This design was run with modified .lib files in place of the original ASAP7 PDK's. Gate delays, capacitances and power were changed (see the excerpt below), so these are not the results of the original ASAP7. The PDK's .lef, .gds and wire RC files are unchanged.

`config.mk`:
```
export PLATFORM = asap7
export DESIGN_NAME = ofs_plat_reset_sequencer
export DESIGN_NICKNAME = d
export VERILOG_FILES = /design/src/rtl/ofs_plat_reset_sequencer.sv
export SDC_FILE = /design/constraint.sdc
export NUM_CORES = 1
export LEC_CHECK = 0
export ABC_AREA = 1
export BUFFER_PORTS_ARGS = -buffer_cell BUFx2_ASAP7_75t_R
export CORE_MARGIN = 3
export CORE_UTILIZATION = 50
export CORNER = TC
export CTS_CLUSTER_DIAMETER = 50
export DETAILED_ROUTE_END_ITERATION = 6
export MAX_ROUTING_LAYER = M5
export PLACE_DENSITY = 0.77
export SYNTH_ARGS = -nofsm -noshare
export SYNTH_HDL_FRONTEND = slang
export SYNTH_SLANG_ARGS = --single-unit
export TC_NLDM_LIB_FILES = /design/modified/asap7sc7p5t_AO_RVT_TT_nldm_211120.lib /design/modified/asap7sc7p5t_INVBUF_RVT_TT_nldm_220122.lib /design/modified/asap7sc7p5t_OA_RVT_TT_nldm_211120.lib /design/modified/asap7sc7p5t_SIMPLE_RVT_TT_nldm_211120.lib /design/modified/asap7sc7p5t_SEQ_RVT_TT_nldm_220123.lib
```
`constraint.sdc`:
```
# times in ps, capacitances in fF
create_clock -name clk -period 230 [get_ports clk]
set_clock_uncertainty 10 [all_clocks]
set_input_delay 34.5 -clock clk [delete_from_list [all_inputs] [get_ports clk]]
set_output_delay 34.5 -clock clk [all_outputs]
set_load 1 [all_outputs]
```
`src/rtl/ofs_plat_reset_sequencer.sv`:
```
// ----------------------------------------------------------------------------
// OfsPlatResetSequencer (module ofs_plat_reset_sequencer)
//
// Purpose:
//    Releases a set of reset domains one at a time, in index order. All
//    domains first sit in reset for HOLD_CYCLES clocks. Each domain is then
//    released and the sequencer waits for that domain's ready acknowledge
//    before moving to the next one. Once the last domain acknowledges, the
//    block reports all_ready and idles until a hard or soft reset restarts
//    the whole sequence.
//
// Optional feature (macro OFS_PLAT_RESET_SEQ_TIMEOUT_EN):
//    When defined, a per-domain wait counter limits the acknowledge wait to
//    TIMEOUT_CYCLES clocks. A domain that never acknowledges is flagged in
//    timeout_mask / timeout_err (sticky) and the sequence moves on anyway.
//    When undefined, the sequencer waits forever and both flags read 0.
//
// Parameters:
//    NUM_DOMAINS    - number of sequenced reset domains (2..16)
//    HOLD_CYCLES    - minimum cycles every domain stays in reset (>= 1)
//    TIMEOUT_CYCLES - per-domain acknowledge wait limit (>= 2)
//
// Ports:
//    clk           in   sole clock, rising edge
//    reset         in   asynchronous active-high reset
//    reset_req     in   synchronous soft reset request (level)
//    domain_ready  in   per-domain "out of reset and ready" acknowledge
//    rst_n_out     out  per-domain active-low reset, registered
//    cur_domain    out  index of the domain currently being released
//    busy          out  sequence in progress
//    all_ready     out  every domain released and acknowledged
//    timeout_err   out  sticky: some domain acknowledge timed out
//    timeout_mask  out  sticky: which domains timed out
// ----------------------------------------------------------------------------
module ofs_plat_reset_sequencer #(
   parameter int NUM_DOMAINS    = 4,
   parameter int HOLD_CYCLES    = 16,
   parameter int TIMEOUT_CYCLES = 1024
) (
   input  logic                           clk,
   input  logic                           reset,
   input  logic                           reset_req,
   input  logic [NUM_DOMAINS-1:0]         domain_ready,
   output logic [NUM_DOMAINS-1:0]         rst_n_out,
   output logic [$clog2(NUM_DOMAINS)-1:0] cur_domain,
   output logic                           busy,
   output logic                           all_ready,
   output logic                           timeout_err,
   output logic [NUM_DOMAINS-1:0]         timeout_mask
);

   localparam int DW = $clog2(NUM_DOMAINS);
   localparam int HW = (HOLD_CYCLES > 1) ? $clog2(HOLD_CYCLES) : 1;

   localparam logic [HW-1:0] HOLD_LAST   = HW'(HOLD_CYCLES - 1);
   localparam logic [DW-1:0] LAST_DOMAIN = DW'(NUM_DOMAINS - 1);

   // Illegal parameter combinations are rejected at elaboration rather than
   // producing a sequencer with silently truncated counters.
   if (NUM_DOMAINS < 2 || NUM_DOMAINS > 16 || HOLD_CYCLES < 1 || TIMEOUT_CYCLES < 2) begin : g_paramCheck
      $error("ofs_plat_reset_sequencer: illegal parameter value");
   end

   typedef enum logic [1:0] {
      ST_HOLD     = 2'd0,
      ST_RELEASE  = 2'd1,
      ST_WAIT_ACK = 2'd2,
      ST_RUN      = 2'd3
   } state_t;

   state_t                 r_state;
   logic [HW-1:0]          r_holdCnt;
   logic [DW-1:0]          r_curDomain;
   logic [NUM_DOMAINS-1:0] r_rstN;
   logic                   r_busy;
   logic                   r_allReady;

   logic                   w_curReady;
   logic                   w_timeoutHit;
   logic                   w_advance;

   // Only the acknowledge of the domain being released matters; the FSM
   // additionally qualifies it with the WAIT_ACK state, so every other bit
   // and every bit outside WAIT_ACK is ignored.
   assign w_curReady = domain_ready[r_curDomain];
   assign w_advance  = w_curReady | w_timeoutHit;

`ifdef OFS_PLAT_RESET_SEQ_TIMEOUT_EN

   localparam int WW = $clog2(TIMEOUT_CYCLES);
   localparam logic [WW-1:0] WAIT_LAST = WW'(TIMEOUT_CYCLES - 1);

   logic [WW-1:0]          r_waitCnt;
   logic                   r_timeoutErr;
   logic [NUM_DOMAINS-1:0] r_timeoutMask;

   // A timeout only fires on the last allowed waiting edge and only when the
   // real acknowledge is absent, so a late-but-in-time ack is never flagged.
   assign w_timeoutHit = (r_state == ST_WAIT_ACK) && !w_curReady && (r_waitCnt == WAIT_LAST);

   // Wait counter and sticky timeout flags. The counter restarts every time
   // a domain is released, so each domain gets its own full wait budget.
   // The flags survive the rest of the sequence and the RUN state and are
   // only cleared by a hard reset or a soft reset request.
   always_ff @(posedge clk or posedge reset) begin
      if (reset) begin
         r_waitCnt     <= '0;
         r_timeoutErr  <= 1'b0;
         r_timeoutMask <= '0;
      end else if (reset_req) begin
         r_waitCnt     <= '0;
         r_timeoutErr  <= 1'b0;
         r_timeoutMask <= '0;
      end else begin
         if (r_state == ST_RELEASE) begin
            r_waitCnt <= '0;
         end else if (r_state == ST_WAIT_ACK && !w_advance) begin
            r_waitCnt <= r_waitCnt + 1'b1;
         end
         if (w_timeoutHit) begin
            r_timeoutErr               <= 1'b1;
            r_timeoutMask[r_curDomain] <= 1'b1;
         end
      end
   end

   assign timeout_err  = r_timeoutErr;
   assign timeout_mask = r_timeoutMask;

`else

   // Without the timeout feature the sequencer waits on each domain forever.
   assign w_timeoutHit = 1'b0;
   assign timeout_err  = 1'b0;
   assign timeout_mask = '0;

`endif

   // Main sequencing FSM. A soft reset request takes priority over anything
   // the current state would do, including an ack or timeout on the same
   // edge, and throws every domain back into reset. Released domains are
   // only ever set, never cleared, until the next hard or soft reset, so a
   // domain cannot be bounced while the sequence continues. The hard reset
   // clears rst_n_out through the async clear, so outputs drop immediately.
   always_ff @(posedge clk or posedge reset) begin
      if (reset) begin
         r_state     <= ST_HOLD;
         r_holdCnt   <= '0;
         r_curDomain <= '0;
         r_rstN      <= '0;
         r_busy      <= 1'b1;
         r_allReady  <= 1'b0;
      end else if (reset_req) begin
         r_state     <= ST_HOLD;
         r_holdCnt   <= '0;
         r_curDomain <= '0;
         r_rstN      <= '0;
         r_busy      <= 1'b1;
         r_allReady  <= 1'b0;
      end else begin
         case (r_state)
            ST_HOLD: begin
               if (r_holdCnt == HOLD_LAST) begin
                  r_holdCnt   <= '0;
                  r_curDomain <= '0;
                  r_state     <= ST_RELEASE;
               end else begin
                  r_holdCnt <= r_holdCnt + 1'b1;
               end
            end
            ST_RELEASE: begin
               r_rstN[r_curDomain] <= 1'b1;
               r_state             <= ST_WAIT_ACK;
            end
            ST_WAIT_ACK: begin
               if (w_advance) begin
                  if (r_curDomain == LAST_DOMAIN) begin
                     r_state    <= ST_RUN;
                     r_busy     <= 1'b0;
                     r_allReady <= 1'b1;
                  end else begin
                     r_curDomain <= r_curDomain + 1'b1;
                     r_state     <= ST_RELEASE;
                  end
               end
            end
            ST_RUN: begin
               r_state <= ST_RUN;
            end
            default: begin
               r_state <= ST_HOLD;
            end
         endcase
      end
   end

   assign rst_n_out  = r_rstN;
   assign cur_domain = r_curDomain;
   assign busy       = r_busy;
   assign all_ready  = r_allReady;

endmodule

```
`asap7_excerpts/config.mk`:
```
# Some lines of asap7/config.mk
# A value set with ?= is a default, which the design's own settings replace.
export DONT_USE_CELLS          = *x1p*_ASAP7* *xp*_ASAP7*
export DONT_USE_CELLS          += SDF* ICG*
export PLACE_DENSITY ?= 0.60
export MIN_ROUTING_LAYER       ?= M2
export MIN_CLK_ROUTING_LAYER   ?= M4
export MAX_ROUTING_LAYER       ?= M7
```
`asap7_excerpts/tech.lef`:
```
# Some lines of asap7/lef/asap7_tech_1x_201209.lef
LAYER M2
  TYPE ROUTING ;
  DIRECTION HORIZONTAL ;
  WIDTH 0.018 ;
  PITCH 0.045 0.036 ;
END M2
LAYER M3
  TYPE ROUTING ;
  DIRECTION VERTICAL ;
  PITCH 0.036 ;
  WIDTH 0.018 ;
END M3
LAYER M4
  TYPE ROUTING ;
  DIRECTION HORIZONTAL ;
  PITCH 0.048 ;
  WIDTH 0.024 ;
END M4
LAYER M5
  TYPE ROUTING ;
  DIRECTION VERTICAL ;
  PITCH 0.048 ;
  WIDTH 0.024 ;
END M5
LAYER M6
  TYPE ROUTING ;
  DIRECTION HORIZONTAL ;
  PITCH 0.064 ;
  WIDTH 0.032 ;
END M6
LAYER M7
  TYPE ROUTING ;
  DIRECTION VERTICAL ;
  PITCH 0.064 ;
  WIDTH 0.032 ;
  TYPE ROUTING ;
  DIRECTION VERTICAL ;
END M7
# Some lines of asap7/lef/asap7sc7p5t_28_R_1x_220121a.lef
SITE asap7sc7p5t
  CLASS CORE ;
  SIZE 0.054 BY 0.270 ;
END asap7sc7p5t
```
`asap7_excerpts/setRC.tcl`:
```
# Some lines of asap7/setRC.tcl
# kohm/um and fF/um, for estimates until the routed wires are extracted.
set_layer_rc -layer M2 -resistance 4.62311E-02 -capacitance 1.84542E-01
set_layer_rc -layer M3 -resistance 3.63251E-02 -capacitance 1.53955E-01
set_layer_rc -layer M4 -resistance 2.03083E-02 -capacitance 1.89434E-01
set_layer_rc -layer M5 -resistance 1.93005E-02 -capacitance 1.71593E-01
set_layer_rc -layer M6 -resistance 1.18619E-02 -capacitance 1.76146E-01
set_layer_rc -layer M7 -resistance 1.25311E-02 -capacitance 1.47030E-01
set_wire_rc -signal -resistance 3.23151E-02 -capacitance 1.73323E-01
set_wire_rc -clock -resistance 5.13971E-02 -capacitance 1.44549E-01
```
`asap7_excerpts/modified/cells.lib`:
```
/* Modified .lib (not the original ASAP7 values) */
/* An excerpt, not the whole library; the values are the modified ones that the flow read. Cells:
   for some kinds of gate, the type with the most instances after synthesis (run 1). It also covers
   part of the worst setup path after synthesis (run 1). Delay tables are given for some arcs of
   that path, cut to the rows and columns near its slews and loads. Further tables are examples,
   with their first few index points only. All files have the units and conditions of the first.
   Everything else is left out. */
/* /design/modified/asap7sc7p5t_AO_RVT_TT_nldm_211120.lib (modified) */
library (asap7sc7p5t_AO_RVT_TT_nldm_211120) {
  delay_model : table_lookup;
  capacitive_load_unit (1,ff);
  leakage_power_unit : "1pW";
  time_unit : "1ps";
  voltage_unit : "1V";
  nom_voltage : 0.7;
  lu_table_template (delay_template_7x7_x1) {
    variable_1 : input_net_transition;
    variable_2 : total_output_net_capacitance;
  }
  cell (AO21x1_ASAP7_75t_R) {
    area : 0.08748;
    leakage_power () {
      value : 76.4398;
    }
    pin (Y) {
      direction : output;
      function : "(A1 * A2) + (B)";
      timing () {
        related_pin : "A1";
        timing_sense : positive_unate;
        timing_type : combinational;
        cell_rise (delay_template_7x7_x1) {
          index_1 ("5, 10, 20");
          index_2 ("0.72, 1.44, 2.88");
          values ( \
            "21.877, 26.171, 33.9734", \
            "23.3307, 27.6225, 35.4179", \
            "26.0009, 30.2973, 38.1085" \
          );
        }
      }
    }
    pin (A1) {
      direction : input;
      capacitance : 0.66167;
    }
    pin (A2) {
      direction : input;
      capacitance : 0.678324;
    }
    pin (B) {
      direction : input;
      capacitance : 0.679177;
    }
  }
}
/* /design/modified/asap7sc7p5t_INVBUF_RVT_TT_nldm_220122.lib (modified) */
library (asap7sc7p5t_INVBUF_RVT_TT_nldm_211120) {
  lu_table_template (delay_template_7x7_x1) {
    variable_1 : input_net_transition;
    variable_2 : total_output_net_capacitance;
  }
  cell (BUFx12f_ASAP7_75t_R) {
    area : 0.26244;
    pin (Y) {
      direction : output;
      function : "A";
      timing () {
        related_pin : "A";
        timing_sense : positive_unate;
        timing_type : combinational;
        cell_fall (delay_template_7x7_x1) {
          index_1 ("10, 20, 40");
          index_2 ("5.76, 11.52, 23.04");
          values ( \
            "25.0075, 28.2739, 33.7345", \
            "29.839, 33.0934, 38.5162", \
            "38.0725, 41.4344, 47.0071" \
          );
        }
      }
    }
    pin (A) {
      direction : input;
      capacitance : 2.31945;
    }
  }
  cell (BUFx2_ASAP7_75t_R) {
    area : 0.0729;
    leakage_power () {
      value : 72.3058;
    }
    pin (Y) {
      direction : output;
      function : "A";
    }
    pin (A) {
      direction : input;
      capacitance : 0.528936;
    }
  }
  cell (INVx1_ASAP7_75t_R) {
    area : 0.04374;
    leakage_power () {
      value : 24.5562;
    }
    pin (Y) {
      direction : output;
      function : "!A";
    }
    pin (A) {
      direction : input;
      capacitance : 0.77491;
    }
  }
  cell (INVx3_ASAP7_75t_R) {
    area : 0.0729;
    pin (Y) {
      direction : output;
      function : "!A";
      timing () {
        related_pin : "A";
        timing_sense : negative_unate;
        timing_type : combinational;
        cell_rise (delay_template_7x7_x1) {
          index_1 ("10, 20, 40");
          index_2 ("2.88, 5.76, 11.52");
          values ( \
            "9.11306, 12.7961, 20.1276", \
            "12.1087, 16.4073, 23.6978", \
            "16.3992, 22.2762, 31.0092" \
          );
        }
      }
    }
    pin (A) {
      direction : input;
      capacitance : 2.20858;
    }
  }
}
/* /design/modified/asap7sc7p5t_OA_RVT_TT_nldm_211120.lib (modified) */
library (asap7sc7p5t_OA_RVT_TT_nldm_211120) {
  lu_table_template (delay_template_7x7_x1) {
    variable_1 : input_net_transition;
    variable_2 : total_output_net_capacitance;
  }
  power_lut_template (power_template_7x7_x1) {
    variable_1 : input_transition_time;
    variable_2 : total_output_net_capacitance;
  }
  cell (OAI21x1_ASAP7_75t_R) {
    area : 0.11664;
    leakage_power () {
      value : 112.068;
    }
    pin (Y) {
      direction : output;
      function : "(!A1 * !A2) + (!B)";
      timing () {
        related_pin : "A2";
        timing_sense : negative_unate;
        timing_type : combinational;
        cell_fall (delay_template_7x7_x1) {
          index_1 ("20, 40");
          index_2 ("2.88, 5.76, 11.52");
          values ( \
            "20.3517, 29.7019, 48.4084", \
            "25.0521, 35.2267, 53.8712" \
          );
        }
      }
      internal_power () {
        related_pin : "B";
        when : "(!A1 * A2)";
        rise_power (power_template_7x7_x1) {
          index_1 ("5, 10");
          index_2 ("0.72, 1.44");
          values ( \
            "0.448821, 0.453642", \
            "0.435748, 0.444478" \
          );
        }
      }
    }
    pin (A1) {
      direction : input;
      capacitance : 1.23476;
    }
    pin (A2) {
      direction : input;
      capacitance : 1.05727;
    }
    pin (B) {
      direction : input;
      capacitance : 1.38827;
    }
  }
}
/* /design/modified/asap7sc7p5t_SIMPLE_RVT_TT_nldm_211120.lib (modified) */
library (asap7sc7p5t_SIMPLE_RVT_TT_nldm_211120) {
  lu_table_template (delay_template_7x7_x1) {
    variable_1 : input_net_transition;
    variable_2 : total_output_net_capacitance;
  }
  power_lut_template (power_template_7x7_x1) {
    variable_1 : input_transition_time;
    variable_2 : total_output_net_capacitance;
  }
  cell (AND2x2_ASAP7_75t_R) {
    area : 0.08748;
    leakage_power () {
      value : 139.301;
    }
    pin (Y) {
      direction : output;
      function : "(A * B)";
      timing () {
        related_pin : "A";
        timing_sense : positive_unate;
        timing_type : combinational;
        cell_rise (delay_template_7x7_x1) {
          index_1 ("5, 10, 20");
          index_2 ("1.44, 2.88");
          values ( \
            "21.78, 25.7962", \
            "23.1376, 27.1417", \
            "25.7251, 29.7224" \
          );
        }
      }
    }
    pin (A) {
      direction : input;
      capacitance : 0.579991;
    }
    pin (B) {
      direction : input;
      capacitance : 0.631586;
    }
  }
  cell (NAND2x1_ASAP7_75t_R) {
    area : 0.08748;
    leakage_power () {
      value : 74.8131;
    }
    pin (Y) {
      direction : output;
      function : "(!A) + (!B)";
      internal_power () {
        related_pin : "B";
        rise_power (power_template_7x7_x1) {
          index_1 ("5, 10, 20");
          index_2 ("0.72, 1.44, 2.88");
          values ( \
            "0.178383, 0.185479, 0.191227", \
            "0.171366, 0.176925, 0.183356", \
            "0.164423, 0.168653, 0.175061" \
          );
        }
      }
    }
    pin (A) {
      direction : input;
      capacitance : 1.27734;
    }
    pin (B) {
      direction : input;
      capacitance : 1.27753;
    }
  }
  cell (NAND2x2_ASAP7_75t_R) {
    area : 0.1458;
    pin (Y) {
      direction : output;
      function : "(!A) + (!B)";
      timing () {
        related_pin : "B";
        timing_sense : negative_unate;
        timing_type : combinational;
        cell_fall (delay_template_7x7_x1) {
          index_1 ("5, 10, 20");
          index_2 ("1.44, 2.88");
          values ( \
            "6.28926, 8.28915", \
            "7.78334, 9.84105", \
            "9.7447, 12.4781" \
          );
        }
      }
    }
    pin (A) {
      direction : input;
      capacitance : 2.47944;
    }
    pin (B) {
      direction : input;
      capacitance : 2.63098;
    }
  }
  cell (NOR2x1_ASAP7_75t_R) {
    area : 0.08748;
    leakage_power () {
      value : 81.2422;
    }
    pin (Y) {
      direction : output;
      function : "(!A * !B)";
      timing () {
        related_pin : "A";
        timing_sense : negative_unate;
        timing_type : combinational;
        cell_rise (delay_template_7x7_x1) {
          index_1 ("5, 10, 20");
          index_2 ("0.72, 1.44, 2.88");
          values ( \
            "13.2945, 17.3134, 25.2307", \
            "15.4483, 19.4989, 27.4574", \
            "18.8679, 23.3752, 31.3764" \
          );
        }
      }
    }
    pin (A) {
      direction : input;
      capacitance : 1.12152;
    }
    pin (B) {
      direction : input;
      capacitance : 1.13924;
    }
  }
  cell (OR3x1_ASAP7_75t_R) {
    area : 0.08748;
    leakage_power () {
      value : 86.9321;
    }
    pin (Y) {
      direction : output;
      function : "(A) + (B) + (C)";
      timing () {
        related_pin : "A";
        timing_sense : positive_unate;
        timing_type : combinational;
        cell_rise (delay_template_7x7_x1) {
          index_1 ("5, 10");
          index_2 ("0.72, 1.44, 2.88");
          values ( \
            "18.7596, 23.0746, 31.2748", \
            "21.1224, 25.4292, 33.6423" \
          );
        }
      }
    }
    pin (A) {
      direction : input;
      capacitance : 0.709811;
    }
    pin (B) {
      direction : input;
      capacitance : 0.663674;
    }
    pin (C) {
      direction : input;
      capacitance : 0.664018;
    }
  }
  cell (TIEHIx1_ASAP7_75t_R) {
    area : 0.04374;
    leakage_power () {
      value : 0.745308;
    }
    pin (H) {
      direction : output;
      function : "1";
    }
  }
}
/* /design/modified/asap7sc7p5t_SEQ_RVT_TT_nldm_220123.lib (modified) */
library (asap7sc7p5t_SEQ_RVT_TT_nldm_220123) {
  lu_table_template (delay_template_7x7) {
    variable_1 : input_net_transition;
    variable_2 : total_output_net_capacitance;
  }
  power_lut_template (passive_power_template_7x1) {
    variable_1 : input_transition_time;
  }
  cell (DFFASRHQNx1_ASAP7_75t_R) {
    area : 0.37908;
    leakage_power () {
      value : 245.272;
    }
    pin (QN) {
      direction : output;
      function : "IQN";
      timing () {
        related_pin : "CLK";
        timing_sense : non_unate;
        timing_type : rising_edge;
        cell_fall (delay_template_7x7) {
          index_1 ("5, 10");
          index_2 ("0.72, 1.44, 2.88");
          values ( \
            "45.5152, 50.5757, 58.478", \
            "47.0042, 52.0764, 59.9825" \
          );
        }
      }
    }
    pin (CLK) {
      direction : input;
      capacitance : 0.45827;
      internal_power () {
        when : "(!D * !RESETN * !SETN * !QN)";
        rise_power (passive_power_template_7x1) {
          index_1 ("5, 10");
          values ( \
            "0.237642, 0.235056" \
          );
        }
      }
    }
    pin (D) {
      direction : input;
      capacitance : 0.556062;
    }
    pin (RESETN) {
      direction : input;
      capacitance : 0.732392;
    }
    pin (SETN) {
      direction : input;
      capacitance : 1.06866;
    }
    ff (IQN,IQNN) {
      clear : "!SETN";
      clocked_on : "CLK";
      next_state : "!D";
      preset : "!RESETN";
    }
  }
}
```
(results with the modified .lib)
Word-level counts from Yosys, hierarchy flattened --
Cells that the tools add are included.
Cells by class: add/sub/neg operators 2, order comparisons 2, equal/unequal tests 8, multiplexer cells 27, bitwise logic cells 1, reduce and logical (&&, ||, !) cells 11
Operators by type and width (count):
- 4-bit two-way mux | 5
- 2-bit two-way mux | 8
- 1-bit two-way mux | 10
- 2-bit nonzero test | 5
- 3-bit != test, second input constant | 3
- 2-bit case mux with 4 select lines | 1
- 2-bit equality test, second input constant | 3
- 4-bit by 1-bit adder with 4-bit output, second input constant | 1
- 4-bit equality test, second input constant | 1
- 4-bit bitwise OR | 1
- 2-bit case mux with 2 select lines | 1
- 4-bit AND reduction | 1
- 2-bit by 3-bit less-than comparator with 1-bit output, second input constant | 1
- 3-bit AND reduction | 1
- 3-bit nonzero test | 1
- 2-bit by 1-bit adder with 2-bit output, second input constant | 1
- 1-bit binary-select mux with 2-bit select | 1
- 1-bit demux with 2-bit select | 1
- 2-bit by 1-bit equality test with 1-bit output, second input constant | 1
- 2-bit by 1-bit greater-or-equal comparator with 1-bit output, second input constant | 1
- 2-bit logical NOT | 1
- 2-bit AND reduction | 1
- 1-bit logical AND | 1
Word-level totals: bits in registers 14, output and inout port bits 13, logic and storage cells 57

Depth between registers and ports, before layout --
Gate-level depths: netlist (run 1).
word-level depth 7, gate-level depth with buffers 10, mapped depth without buffers 9

Worst setup path before layout (run 1) --
OpenSTA, ideal clock, no wires.
path kind register -> register, from reg r_curDomain[1] (netlist: cur_domain[1]), to reg r_curDomain[0] (netlist: cur_domain[0]), library setup time 20.0 ps, data arrival time 229.5 ps, required time 200.0 ps, slack -29.6 ps, cell stages (with the launch flop) 11, clock period less this slack 259.6 ps, cell sequence DFFASRHQNx1 -> BUFx12f -> INVx5 -> NAND2x2 -> OAI21x1 -> INVx2 -> NAND3x2 -> OAI21x1 -> INVx3 -> NAND3x1 -> NAND2x1
Between the ends: longest elaborated chain between the ends 4, elaborated cells on any way between the ends 6, those cells by class eq/ne: 3; mux: 2; reduce/logical: 1
Ends and longest elaborated chain:
- from (decl) | RTL line 73 | logic [DW-1:0] r_curDomain;
- from (signal assigned) | RTL line 182 | r_curDomain <= r_curDomain + 1'b1;
- 1-bit binary-select mux with 2-bit select | RTL line 85 | assign w_curReady = domain_ready[r_curDomain];
- 1-bit two-way mux (not written as such) | RTL line 85
- 3-bit != test (no source line)
- 4-bit AND reduction (no source line) *
Every way passes the cells marked *; elsewhere a longest branch is shown, timed or not. The select of a mux whose other input is x is not followed. A chain may end at the register's enable or synchronous reset.

Worst setup path after layout (run 1) --
from reg r_curDomain[0] (netlist: cur_domain[0]), to reg r_curDomain[1] (netlist: cur_domain[1])
Between the ends: longest elaborated chain between the ends 5, elaborated cells on any way between the ends 11, those cells by class add/sub: 1; eq/ne: 3; mux: 6; reduce/logical: 1
Ends and longest elaborated chain:
- 2-bit by 1-bit adder with 2-bit output | RTL line 182
- 2-bit two-way mux | RTL line 177 | if (r_curDomain == LAST_DOMAIN) begin
- 2-bit two-way mux | RTL line 176 | if (w_advance) begin
- 2-bit case mux with 2 select lines | RTL line 161 | case (r_state)
- 2-bit two-way mux | RTL line 153 | end else if (reset_req) begin
Several ways; a longest one is shown, not always the timed one. The select of a mux whose other input is x is not followed.

Use of the excerpt's cells after synthesis (run 1) --
Instances and area:
- INVx1 | count 20, total area 0.875 µm²
- DFFASRHQNx1 | count 14, total area 5.307 µm²
- NAND2x1 | count 11, total area 0.962 µm²
- OAI21x1 | count 8, total area 0.933 µm²
- BUFx2 | count 6, total area 0.437 µm²
- NAND2x2 | count 5, total area 0.729 µm²
- AO21x1 | count 5, total area 0.437 µm²
- OR3x1 | count 4, total area 0.350 µm²
- BUFx12f | count 2, total area 0.525 µm²
- AND2x2 | count 2, total area 0.175 µm²
- NOR2x1 | count 2, total area 0.175 µm²
- INVx3 | count 1, total area 0.073 µm²
- TIEHIx1 | count 1, total area 0.044 µm²
- types not in the excerpt (16) | count 25, total area 2.945 µm²
- all cells | count 106, total area 13.968 µm²

Worst setup path after synthesis (run 1), arc by arc --
OpenSTA, ideal clock, no wires.
Launch: path kind register -> register, clock arrival at the launching flip-flop 0.0 ps
Arc by arc:
- DFFASRHQNx1 | arc CLK to QN, transitions rise to fall, input transition 0.0 ps, load 2.32 fF, cell delay 53.9 ps, output arrival 53.9 ps
- BUFx12f | arc A to Y, transitions fall to fall, input transition 29.7 ps, load 10.64 fF, cell delay 36.6 ps, output arrival 90.5 ps
- INVx5 | arc A to Y, transitions fall to rise, input transition 16.9 ps, load 5.02 fF, cell delay 11.3 ps, output arrival 101.9 ps
- NAND2x2 | arc B to Y, transitions rise to fall, input transition 12.9 ps, load 1.76 fF, cell delay 8.9 ps, output arrival 110.7 ps
- OAI21x1 | arc A2 to Y, transitions fall to rise, input transition 10.3 ps, load 1.49 fF, cell delay 16.9 ps, output arrival 127.6 ps
- INVx2 | arc A to Y, transitions rise to fall, input transition 23.7 ps, load 3.41 fF, cell delay 14.2 ps, output arrival 141.8 ps
- NAND3x2 | arc A to Y, transitions fall to rise, input transition 15.9 ps, load 3.39 fF, cell delay 16.9 ps, output arrival 158.7 ps
- OAI21x1 | arc A2 to Y, transitions rise to fall, input transition 28.1 ps, load 4.32 fF, cell delay 27.1 ps, output arrival 185.9 ps
- INVx3 | arc A to Y, transitions fall to rise, input transition 38.5 ps, load 5.00 fF, cell delay 20.3 ps, output arrival 206.2 ps
- NAND3x1 | arc A to Y, transitions rise to fall, input transition 23.3 ps, load 1.28 fF, cell delay 12.4 ps, output arrival 218.6 ps
- NAND2x1 | arc B to Y, transitions fall to rise, input transition 17.0 ps, load 0.56 fF, cell delay 10.9 ps, output arrival 229.5 ps
End of the path: data arrival time 229.5 ps, required time 200.0 ps, slack -29.6 ps

(results with the modified .lib)
==> results of run 1 <==
-- stage by stage --
step                      hold slack, ps  instance area (um^2)  total power (W)  instances  worst slack [ps]
after floorplan                     35.0                  14.7        0.0000888        123             -29.5
after global placement              47.8                  17.8         0.000104        187             -30.0
after detailed placement            48.2                  17.8         0.000105        187             -37.7
after CTS                           20.2                  19.0         0.000171        195             -38.0
after global routing                20.3                  19.2         0.000178        197             -46.9
final                               18.9                  19.2         0.000173        197             -37.1
-- per-layer routing --
metal / part of all wire [%] / track usage, %
M4: 12 / 1.82
M3: 46 / 5.68
M2: 35 / 5.55
M5: 6.0 / 1.38
M6: 0 / -
M7: 0 / -
-- flip-flops by register name (all words and copies together) (netlist names) --
| signal | cells |
|---|---|
| r_holdCnt | 4 |
| r_state | 2 |
| cur_domain | 2 |
| busy | 1 |
| all_ready | 1 |
| rst_n_out | 4 |
-- kinds of logic after synthesis --
kind of cell | synth area share (%)
and+or+nand+nor | 27.6
AOI/OAI and AO/OA | 13.8
other | 0.626
buffers and inverters | 20.0
DFF | 38.0
-- worst paths after layout --
kind	from	cells after the start	slack, ps	end
setup reg to reg	cur_domain[0]$_DFFE_PP0P_	7	-37	cur_domain[1]$_DFFE_PP0P_
max in group asynchronous	reset	3	138	busy$_DFFE_PP1P_
setup / recovery	cur_domain[0]$_DFFE_PP0P_	7	-37	cur_domain[1]$_DFFE_PP0P_
hold reg to reg	all_ready$_DFFE_PP0P_	1	47	all_ready$_DFFE_PP0P_
hold / removal	reset	3	19	rst_n_out[2]$_DFFE_PP0P_
min in group clk	domain_ready[3]	5	28	all_ready$_DFFE_PP0P_
-- synth_stat cells --
library cell	count	area, um^2
AND2x2	2	0.175
AND3x1	2	0.175
AND4x1	1	0.102
AO21x1	5	0.437
AO21x2	1	0.102
AOI21x1	2	0.233
BUFx12f	2	0.525
BUFx2	6	0.437
BUFx6f	2	0.292
DFFASRHQNx1	14	5.31
INVx1	20	0.875
INVx2	4	0.233
INVx3	1	0.0729
INVx5	1	0.102
INVx6	1	0.117
INVx8	1	0.146
NAND2x1	11	0.962
NAND2x2	5	0.729
NAND3x1	4	0.642
NAND3x2	1	0.292
NOR2x1	2	0.175
NOR2x2	1	0.146
OA211x2	1	0.117
OA21x2	1	0.102
OAI21x1	8	0.933
OR3x1	4	0.350
OR4x1	1	0.102
TIEHIx1	1	0.0437
TIELOx1	1	0.0437
-- critical path: cells and delay by family (launching register included) --
kind	cells	cell delay [ps]
flops	1	58
compound gates	1	41
simple gates	3	49
buf+inv	3	95
-- layout by cell type, fill, tap and decap left out, types with 4 or more instances in the layout --
| cell | Yosys | layout |
|---|---|---|
| TIELOx1 | 1 | 5 |
| NAND2x1 | 11 | 11 |
| INVx2 | 4 | 5 |
| NAND3x1 | 4 | 4 |
| OAI21x1 | 8 | 8 |
| BUFx2 | 6 | 16 |
| BUFx3 | 0 | 22 |
| INVx1 | 20 | 19 |
| AO21x1 | 5 | 5 |
| TIEHIx1 | 1 | 14 |
| NAND2x2 | 5 | 5 |
| BUFx6f | 2 | 8 |
| DFFASRHQNx1 | 14 | 14 |
| OR3x1 | 4 | 4 |
-- report_power, final --
| group | switching, W | internal [W] | total (W) |
|---|---|---|---|
| clock | 0.0000246 | 0.0000403 | 0.0000649 |
| combinational | 0.0000281 | 0.0000303 | 0.0000584 |
| sequential | 0.00000456 | 0.0000448 | 0.0000494 |
-- final cells by class --
class / instances / area (um^2) / share of cell area [%]
clock buffer: 4 / 0.394 / 2.05
inverter: 28 / 1.56 / 8.12
multi-input combinational: 52 / 5.77 / 30.0
sequential: 14 / 5.31 / 27.6
tap: 36 / 1.05 / 5.46
tie: 19 / 0.831 / 4.32
timing repair buffer: 44 / 4.30 / 22.4
-- what timing repair did --
item | in CTS | in global routing
endpoints found under the hold margin | 13 | 0
hold buffers | 1 | 0
pin swaps | 4 | 10
setup buffers | 3 | 3
resized for setup | 12 | 0
setup endpoints to repair | 15 | 15
==> results by group, run 1 <==
STA
  • Setup WS post-layout: -37.1 ps
  • Slew Limit Fails: 0
  • RSZ-0062 raised after global routing: true
  • TNS Setup: -363 ps
  • Final setup viols: 14
  • Rel. slew slack: a little under two thirds
  • Post-route clock period utilization: 116%
  • Hold Vio Cnt, Final: 0
  • Fin crit period: approximately 270 ps
  • F_max: about 3700 MHz
  • Worst Tran Pin Value: roughly 120 ps

Worst setup path
  • Critical Path RT: around 270 ps
  • Arrival @ worst endpoint: 308 ps
  • Startpoint Class: flip-flop
  • Critical Path Fanout Max: 5
  • Worst path max stage delay: a little under 60 ps
  • Critical path class: flip-flop to flip-flop
  • CP Capture Type: flip-flop
  • Slowest cell on crit path: DFFASRHQNx1
  • Most used cell, CP: BUFx6f
  • Crit-path cells: BUFx6f > NOR2x2 > INVx1 > AO21x2 > BUFx6f > NAND3x1 > NAND2x1

Clock network
  • CTS Root Cell: BUFx2
  • CTS tree: done
  • Max clock buf depth: 2
  • CTS sink cnt: 14
  • Clock transition at path regs: ~38 ps
  • Clk Latency, worst-skew pair: between 60 and 70 ps
  • CTS H-tree depth: 1
  • Total CTS buffers: 3

Routing
  • Vias per inst: approximately 5.0
  • Routed length on M2: 106 um
  • M4 WL post-DR: between 30 and 40 um
  • DRT Pass-1 Iters: 2
  • Vias after detailed routing: 977
  • M3 wire length: about 140 um
  • Initial DRC count: 10
  • Final ANT Viol Nets: 0
  • DRC: 0
  • Wire per inst: about 1.5 um
  • Routed WL: around 300 um

Finish
  • Core Util, Final: between 70 and 80%
  • FILL cells: 130
  • Layout Nets: between 150 and 200
  • Area Growth Syn to Fin: 37.6%
  • Fraction of layout instances using a drive strength above 1: around 43%
  • # diodes: 0

Global routing
  • Total gr overflow: 0
  • Number of global-route vias before repair: 987
  • First-pass GRT wire length: about 470 um
  • Largest net degree at the start of global routing: 15
  • Gr usage total: between 3 and 4%

Die
  • # IOs: 20
  • Num rows: 18
  • Die X: ~11 um
  • Core area: roughly 25 um^2
  • Initial Util: 54.9%
  • Die Area: about 130 um^2
  • Die Height: around 11 um

Logic synthesis
  • Distinct cell type count after synthesis: 29
  • Syn_area_per_cell: 0.132 um^2
  • Mapped Cells: between 100 and 150
  • FF+latch count, synth: 14
  • Synth Warn #: 1
  • Synth Cell Area: between 10 and 15 um^2
  • Sequential-to-total area share from yosys stat: between 30% and 40%

Power
  • Leakage: around 11 nW
  • VDD IR max: slightly above 0.005 V
  • P per Cell Area: roughly 9000 nW/um^2

Place
  • GPL Wtd Cong: about 0.52
  • Port bufs: 14
  • DP Wirelength: 243 um

Outcome
  • Failing checks: negative setup slack
  • Outcome: finished with violations

Hold path
  • Hold Crit Class: input pin to async pin

Job
  • Max-cap viol count: 0
Power figures use the tool's default switching activity.
==> run 2: changes to the inputs <==
--- a/config.mk
+++ b/config.mk
@@ -7,7 +7,7 @@
 export LEC_CHECK = 0
 export ABC_AREA = 1
 export BUFFER_PORTS_ARGS = -buffer_cell BUFx2_ASAP7_75t_R
-export CORE_MARGIN = 3
+export CORE_MARGIN = 0.75
 export CORE_UTILIZATION = 50
 export CORNER = TC
 export CTS_CLUSTER_DIAMETER = 50
(results with the modified .lib)
==> results by group, run 2 (synthesized netlist as in run 1, its figures left out) <==
Outcome
  • Outcome: finished with violations
  • Failing checks: negative setup slack

Routing
  • Initial DRC count: 12 (+2)
  • M3 wire length: 119 um (-13%)
  • Routed length on M2: 87 um (-18%)
  • DRC: 0 (unchanged)
  • Vias after detailed routing: 987 (+1.0%)
  • DRT Pass-1 Iters: 4 (+2)
  • Final ANT Viol Nets: 0 (unchanged)
  • Vias per inst: 5.01 (+1.0%)
  • Routed WL: 232 um (-23%)
  • M4 WL post-DR: 15 um (-59%)
  • Wire per inst: 1.18 um (-23%)

Power
  • P per Cell Area: 7850 nW/um^2 (-13%)
  • Leakage: 11.1 nW (-3.0%)
  • VDD IR max: 0.00445 V (-12%)

Finish
  • # diodes: 0 (unchanged)
  • FILL cells: 139 (+6.9%)
  • Layout Nets: 168 (-0.59%)
  • Most common cell after layout, fill and taps aside: BUFx3
  • Most frequent cells in the layout: 22 x BUFx3, 19 x INVx1, 16 x BUFx2
  • Fraction of layout instances using a drive strength above 1: 43.4% (+0.54 points)
  • Area Growth Syn to Fin: 36.2%
  • Finished Layout Cells: 197 (unchanged)
  • Core Util, Final: 70.8% (-4.7 points)

Die
  • Die Height: 6.79 um (-40%)
  • Core area: 26.9 um^2 (+5.6%)
  • Die X: 6.79 um (-40%)
  • # IOs: 20 (unchanged)
  • Num rows: 19 (+1)
  • Die Area: 46.0 um^2 (-64%)
  • Initial Util: 52.0% (-2.9 points)

Global routing
  • Gr usage total: 9.58% (+5.8 points)
  • Total gr overflow: 0 (unchanged)
  • Number of global-route vias before repair: 1013 (+2.6%)
  • First-pass GRT wire length: 411 um (-13%)
  • Largest net degree at the start of global routing: 15 (unchanged)

Clock network
  • CTS H-tree depth: 1 (unchanged)
  • CTS Root Cell: BUFx2
  • CTS sink cnt: 14 (unchanged)
  • CTS tree: done
  • Clk Latency, worst-skew pair: 60 ps (-2 ps)
  • Max clock buf depth: 2 (unchanged)
  • Clock transition at path regs: 35 ps (-3 ps)
  • Total CTS buffers: 3 (unchanged)

STA
  • Fin crit period: 267 ps (+0.130 ps)
  • Worst Tran Pin Value: 120 ps (+4.06 ps)
  • Final setup viols: 14 (unchanged)
  • Rel. slew slack: 62.4% (-1.3 points)
  • Setup WS post-layout: -37.2 ps (-0.130 ps)
  • Hold Vio Cnt, Final: 0 (unchanged)
  • Slew Limit Fails: 0 (unchanged)
  • Post-route clock period utilization: 116% (about the same)
  • RSZ-0062 raised after global routing: true
  • F_max: 3740 MHz (about the same)
  • WHS: 22.9 ps (+4.05 ps)

Worst setup path
  • Critical path class: flip-flop to flip-flop
  • Crit-path cells: BUFx6f > NOR2x2 > INVx1 > AO21x2 > INVx2 > OAI21x1 > NAND2x1
  • Startpoint Class: flip-flop
  • Arrival @ worst endpoint: 306 ps (-2 ps)
  • Critical Path RT: 268 ps (-2 ps)
  • CP Capture Type: flip-flop
  • Worst path max stage delay: 58 ps (about the same)
  • R2R Setup Slk: -37 ps (about the same)
  • Critical Path Fanout Max: 6 (+1)
  • Slowest cell on crit path: DFFASRHQNx1

Place
  • Port bufs: 14 (unchanged)
  • Placed cells: 188 (+0.53%)
  • DP Wirelength: 181 um (-26%)
  • GPL Wtd Cong: 0.551 (+5.9%)

Job
  • Max-cap viol count: 0 (unchanged)

Hold path
  • Hold Crit Class: input pin to async pin
run 2: final timing paths:
check / start / end / cells after the start
max: cur_domain[0]$_DFFE_PP0P_ / cur_domain[1]$_DFFE_PP0P_ / 7
min reg2reg: all_ready$_DFFE_PP0P_ / all_ready$_DFFE_PP0P_ / 1
min: reset / rst_n_out[1]$_DFFE_PP0P_ / 3
max in group asynchronous: reset / busy$_DFFE_PP1P_ / 3
max reg2reg: cur_domain[0]$_DFFE_PP0P_ / cur_domain[1]$_DFFE_PP0P_ / 7
min in group clk: reset_req / rst_n_out[3]$_DFFE_PP0P_ / 5
run 2: area by class of cell:
type	count	area, um^2	area share [%]
clock buffers	3	0.219	1.15
multi-input cells	52	5.85	30.7
well taps	38	1.11	5.82
inverters	28	1.56	8.20
tie cells	19	0.831	4.37
repair buffers	43	4.16	21.8
flip-flops and latches	14	5.31	27.9
run 2: critical path, delay by kind of cell, from the launching register on:
family / cells / cell delay, ps
AO/OA/AOI/OAI: 2 / 66
buffers and inverters: 3 / 77
flip-flops: 1 / 58
AND/OR/NAND/NOR: 2 / 41
run 2: metrics by stage:
step	total power, W	cell area, um^2	TNS (ps)	worst slack [ps]
global route	0.000155	19.0	-399	-45.0
CTS	0.000150	19.0	-291	-34.7
global placement	0.000104	17.7	-147	-33.1
finish	0.000149	19.0	-298	-37.2
floorplan	0.0000888	14.7	-87.0	-29.5
detailed placement	0.000105	17.7	-171	-37.5
run 2: metal layers:
layer  track usage, %  part of all wire [%]  vias to the layer above
M1                  -                     -                      398
M2               15.1                    38                      533
M3               15.5                    51                       40
M4               1.84                   6.5                       16
M5               3.31                   4.3                        0
M6                  -                     0                        0
M7                  -                     0                        -
run 2: what timing repair did:
| item | 4_1_cts | 5_1_grt |
|---|---|---|
| endpoints found under the hold margin | 9 | 0 |
| pin swaps | 9 | 5 |
| resized for setup | 12 | 3 |
| hold buffers | 1 | 0 |
| setup buffers | 5 | 0 |
| setup endpoints to repair | 14 | 15 |
run 2: power breakdown:
part | total (W) | switching, W | internal (W)
logic | 0.0000584 | 0.0000277 | 0.0000307
registers | 0.0000495 | 0.00000459 | 0.0000449
clock network | 0.0000414 | 0.0000219 | 0.0000194
==> run 3: changes to the inputs <==
--- a/config.mk
+++ b/config.mk
@@ -14,6 +14,7 @@
 export DETAILED_ROUTE_END_ITERATION = 6
 export MAX_ROUTING_LAYER = M5
 export PLACE_DENSITY = 0.77
+export SETUP_SLACK_MARGIN = 20.0
 export SYNTH_ARGS = -nofsm -noshare
 export SYNTH_HDL_FRONTEND = slang
 export SYNTH_SLANG_ARGS = --single-unit
(results with the modified .lib)
==> results by group, run 3 (synthesized netlist as in run 1, its figures left out) <==
Power
  • Sequential share of power: 28.4% (-4.8 points)
  • VDD IR max: 0.00541 V (+22%)
  • Switch Pwr: 0.0000569 W (+4.9%)
  • Total Power: 0.000173 W (+16%)
  • Leakage: 11.8 nW (+6.6%)
  • Net Sw Frac: 32.9% (-3.5 points)
  • Comb pwr share: 34.5% (-4.6 points)
  • Clk pwr share: 37.2% (+9.5 points)
  • P per Cell Area: 8800 nW/um^2 (+12%)
  • Pint: 0.000116 W (+22%)

Clock network
  • CTS Root Cell: BUFx2
  • Clk Latency, worst-skew pair: 61 ps (about the same)
  • CTS tree: done
  • Max clock buf depth: 2 (unchanged)
  • Total CTS buffers: 3 (unchanged)
  • CTS sink cnt: 14 (unchanged)
  • CTS H-tree depth: 1 (unchanged)
  • Clock transition at path regs: 36 ps (about the same)

Global routing
  • Number of global-route vias before repair: 1018 (+0.49%)
  • Gr usage total: 10.7% (+1.1 points)
  • First-pass GRT wire length: 438 um (+6.6%)
  • Total gr overflow: 0 (unchanged)
  • Largest net degree at the start of global routing: 15 (unchanged)

Die
  • # IOs: 20 (unchanged)
  • Num rows: 19 (unchanged)
  • Core area: 26.9 um^2 (unchanged)
  • Initial Util: 52.0% (unchanged)
  • Die Height: 6.79 um (unchanged)
  • Die Area: 46.0 um^2 (unchanged)
  • Die X: 6.79 um (unchanged)

Finish
  • Core Util, Final: 73.1% (+2.3 points)
  • Most common cell after layout, fill and taps aside: BUFx3
  • Finished Layout Cells: 204 (+3.6%)
  • Area Growth Syn to Fin: 40.7%
  • # diodes: 0 (unchanged)
  • Most frequent cells in the layout: 37 x BUFx3, 17 x INVx1, 14 x DFFASRHQNx1, 14 x TIEHIx1
  • FILL cells: 134 (-3.6%)
  • Fraction of layout instances using a drive strength above 1: 46.4% (+3.0 points)
  • Finished Cell Area: 19.7 um^2 (+3.3%)
  • Layout Nets: 174 (+3.6%)

Routing
  • Final ANT Viol Nets: 0 (unchanged)
  • Vias after detailed routing: 1027 (+4.1%)
  • M4 WL post-DR: 21 um (+40%)
  • Initial DRC count: 16 (+4)
  • M3 wire length: 139 um (+17%)
  • DRC: 0 (unchanged)
  • DRT Pass-1 Iters: 2 (-2)
  • Wire per inst: 1.27 um (+8.2%)
  • Routed WL: 260 um (+12%)
  • Routed length on M2: 89 um (+2.3%)
  • Vias per inst: 5.03 (+0.48%)

STA
  • Slew Limit Fails: 0 (unchanged)
  • Fin crit period: 268 ps (+0.926 ps)
  • Rel. slew slack: 63.0% (+0.53 points)
  • RSZ-0062 raised after global routing: true
  • Final setup viols: 12 (-2)
  • Worst Tran Pin Value: 119 ps (-1.68 ps)
  • F_max: 3730 MHz (-0.35%)
  • Post-route clock period utilization: 117% (+0.40 points)
  • WHS: 21.5 ps (-1.43 ps)
  • Hold Vio Cnt, Final: 0 (unchanged)
  • Setup WS post-layout: -38.1 ps (-0.926 ps)

Place
  • DP Wirelength: 195 um (+8.0%)
  • Placement Cell Area: 17.7 um^2 (-0.33%)
  • Placed cells: 188 (unchanged)
  • Port bufs: 14 (unchanged)
  • GPL Wtd Cong: 0.516 (-6.3%)

Worst setup path
  • Critical Path Fanout Max: 5 (-1)
  • Crit-path cells: BUFx6f > NOR2x2 > INVx1 > AO21x2 > INVx2 > OAI21x1 > NAND2x1
  • Slowest cell on crit path: DFFASRHQNx1
  • Startpoint Class: flip-flop
  • Worst path max stage delay: 59 ps (+2 ps)
  • CP top delay family: buffers and inverters
  • CP Capture Type: flip-flop
  • Critical path class: flip-flop to flip-flop
  • Arrival @ worst endpoint: 307 ps (about the same)
  • Critical Path RT: 269 ps (about the same)
  • CP bufs+invs: 3 (unchanged)

Outcome
  • Failing checks: negative setup slack
  • Outcome: finished with violations

Job
  • Max-cap viol count: 0 (unchanged)

Hold path
  • Hold Crit Class: input pin to async pin
run 3: metrics by stage:
| stage | setup slack (ps) | TNS (ps) |
|---|---|---|
| 6_report | -38.1 | -278 |
| 5_1_grt | -44.4 | -360 |
| 4_1_cts | -36.7 | -259 |
| 3_5_place_dp | -36.2 | -141 |
| 3_3_place_gp | -29.9 | -106 |
| 2_1_floorplan | -29.3 | -87.2 |
run 3: final cells by class:
| cell class | instances | area, um^2 | area share [%] |
|---|---|---|---|
| repair buffers | 49 | 4.59 | 23.4 |
| flip-flops and latches | 14 | 5.31 | 27.0 |
| well taps | 38 | 1.11 | 5.64 |
| inverters | 28 | 1.59 | 8.09 |
| tie cells | 19 | 0.831 | 4.23 |
| multi-input cells | 52 | 5.83 | 29.7 |
| clock buffers | 4 | 0.394 | 2.00 |
run 3: tightest hold or removal path: stages:
cell	delay [ps]
BUFx2	21
BUFx2	25
INVx1	48
run 3: repair_timing:
item	4_1_cts	5_1_grt
cloned	0	0
setup buffers	5	6
hold endpoints to repair	13	0
pin swaps	5	9
gates resized for setup	10	9
hold buffers	1	0
endpoints found under the setup margin	17	22
run 3: metal layers:
metal / global-route usage (%) / part of all wire, % / vias to the layer above
M7: - / 0 / -
M6: - / 0 / 0
M5: 4.02 / 3.5 / 0
M4: 1.65 / 8.1 / 12
M3: 18.4 / 53 / 50
M2: 15.5 / 34 / 553
M1: - / - / 412
run 3: final timing paths:
kind | cells past startpoint | end | startpoint | slack [ps]
min in group clk | 5 | all_ready$_DFFE_PP0P_ | domain_ready[3] | 30
max in group asynchronous | 3 | busy$_DFFE_PP1P_ | reset | 136
setup / recovery | 7 | cur_domain[1]$_DFFE_PP0P_ | cur_domain[0]$_DFFE_PP0P_ | -38
setup reg to reg | 7 | cur_domain[1]$_DFFE_PP0P_ | cur_domain[0]$_DFFE_PP0P_ | -38
hold reg to reg | 2 | all_ready$_DFFE_PP0P_ | all_ready$_DFFE_PP0P_ | 66
hold / removal | 3 | all_ready$_DFFE_PP0P_ | reset | 22
run 3: power by group through the flow:
| stage | logic (W) | registers, W | clock network, W |
|---|---|---|---|
| final | 0.0000596 | 0.0000491 | 0.0000643 |
| after floorplan | 0.0000394 | 0.0000494 | 0 |
| after CTS | 0.0000549 | 0.0000496 | 0.0000645 |
| after detailed placement | 0.0000511 | 0.0000509 | 0 |
| after global routing | 0.0000623 | 0.0000495 | 0.0000678 |
| after global placement | 0.0000504 | 0.0000508 | 0 |
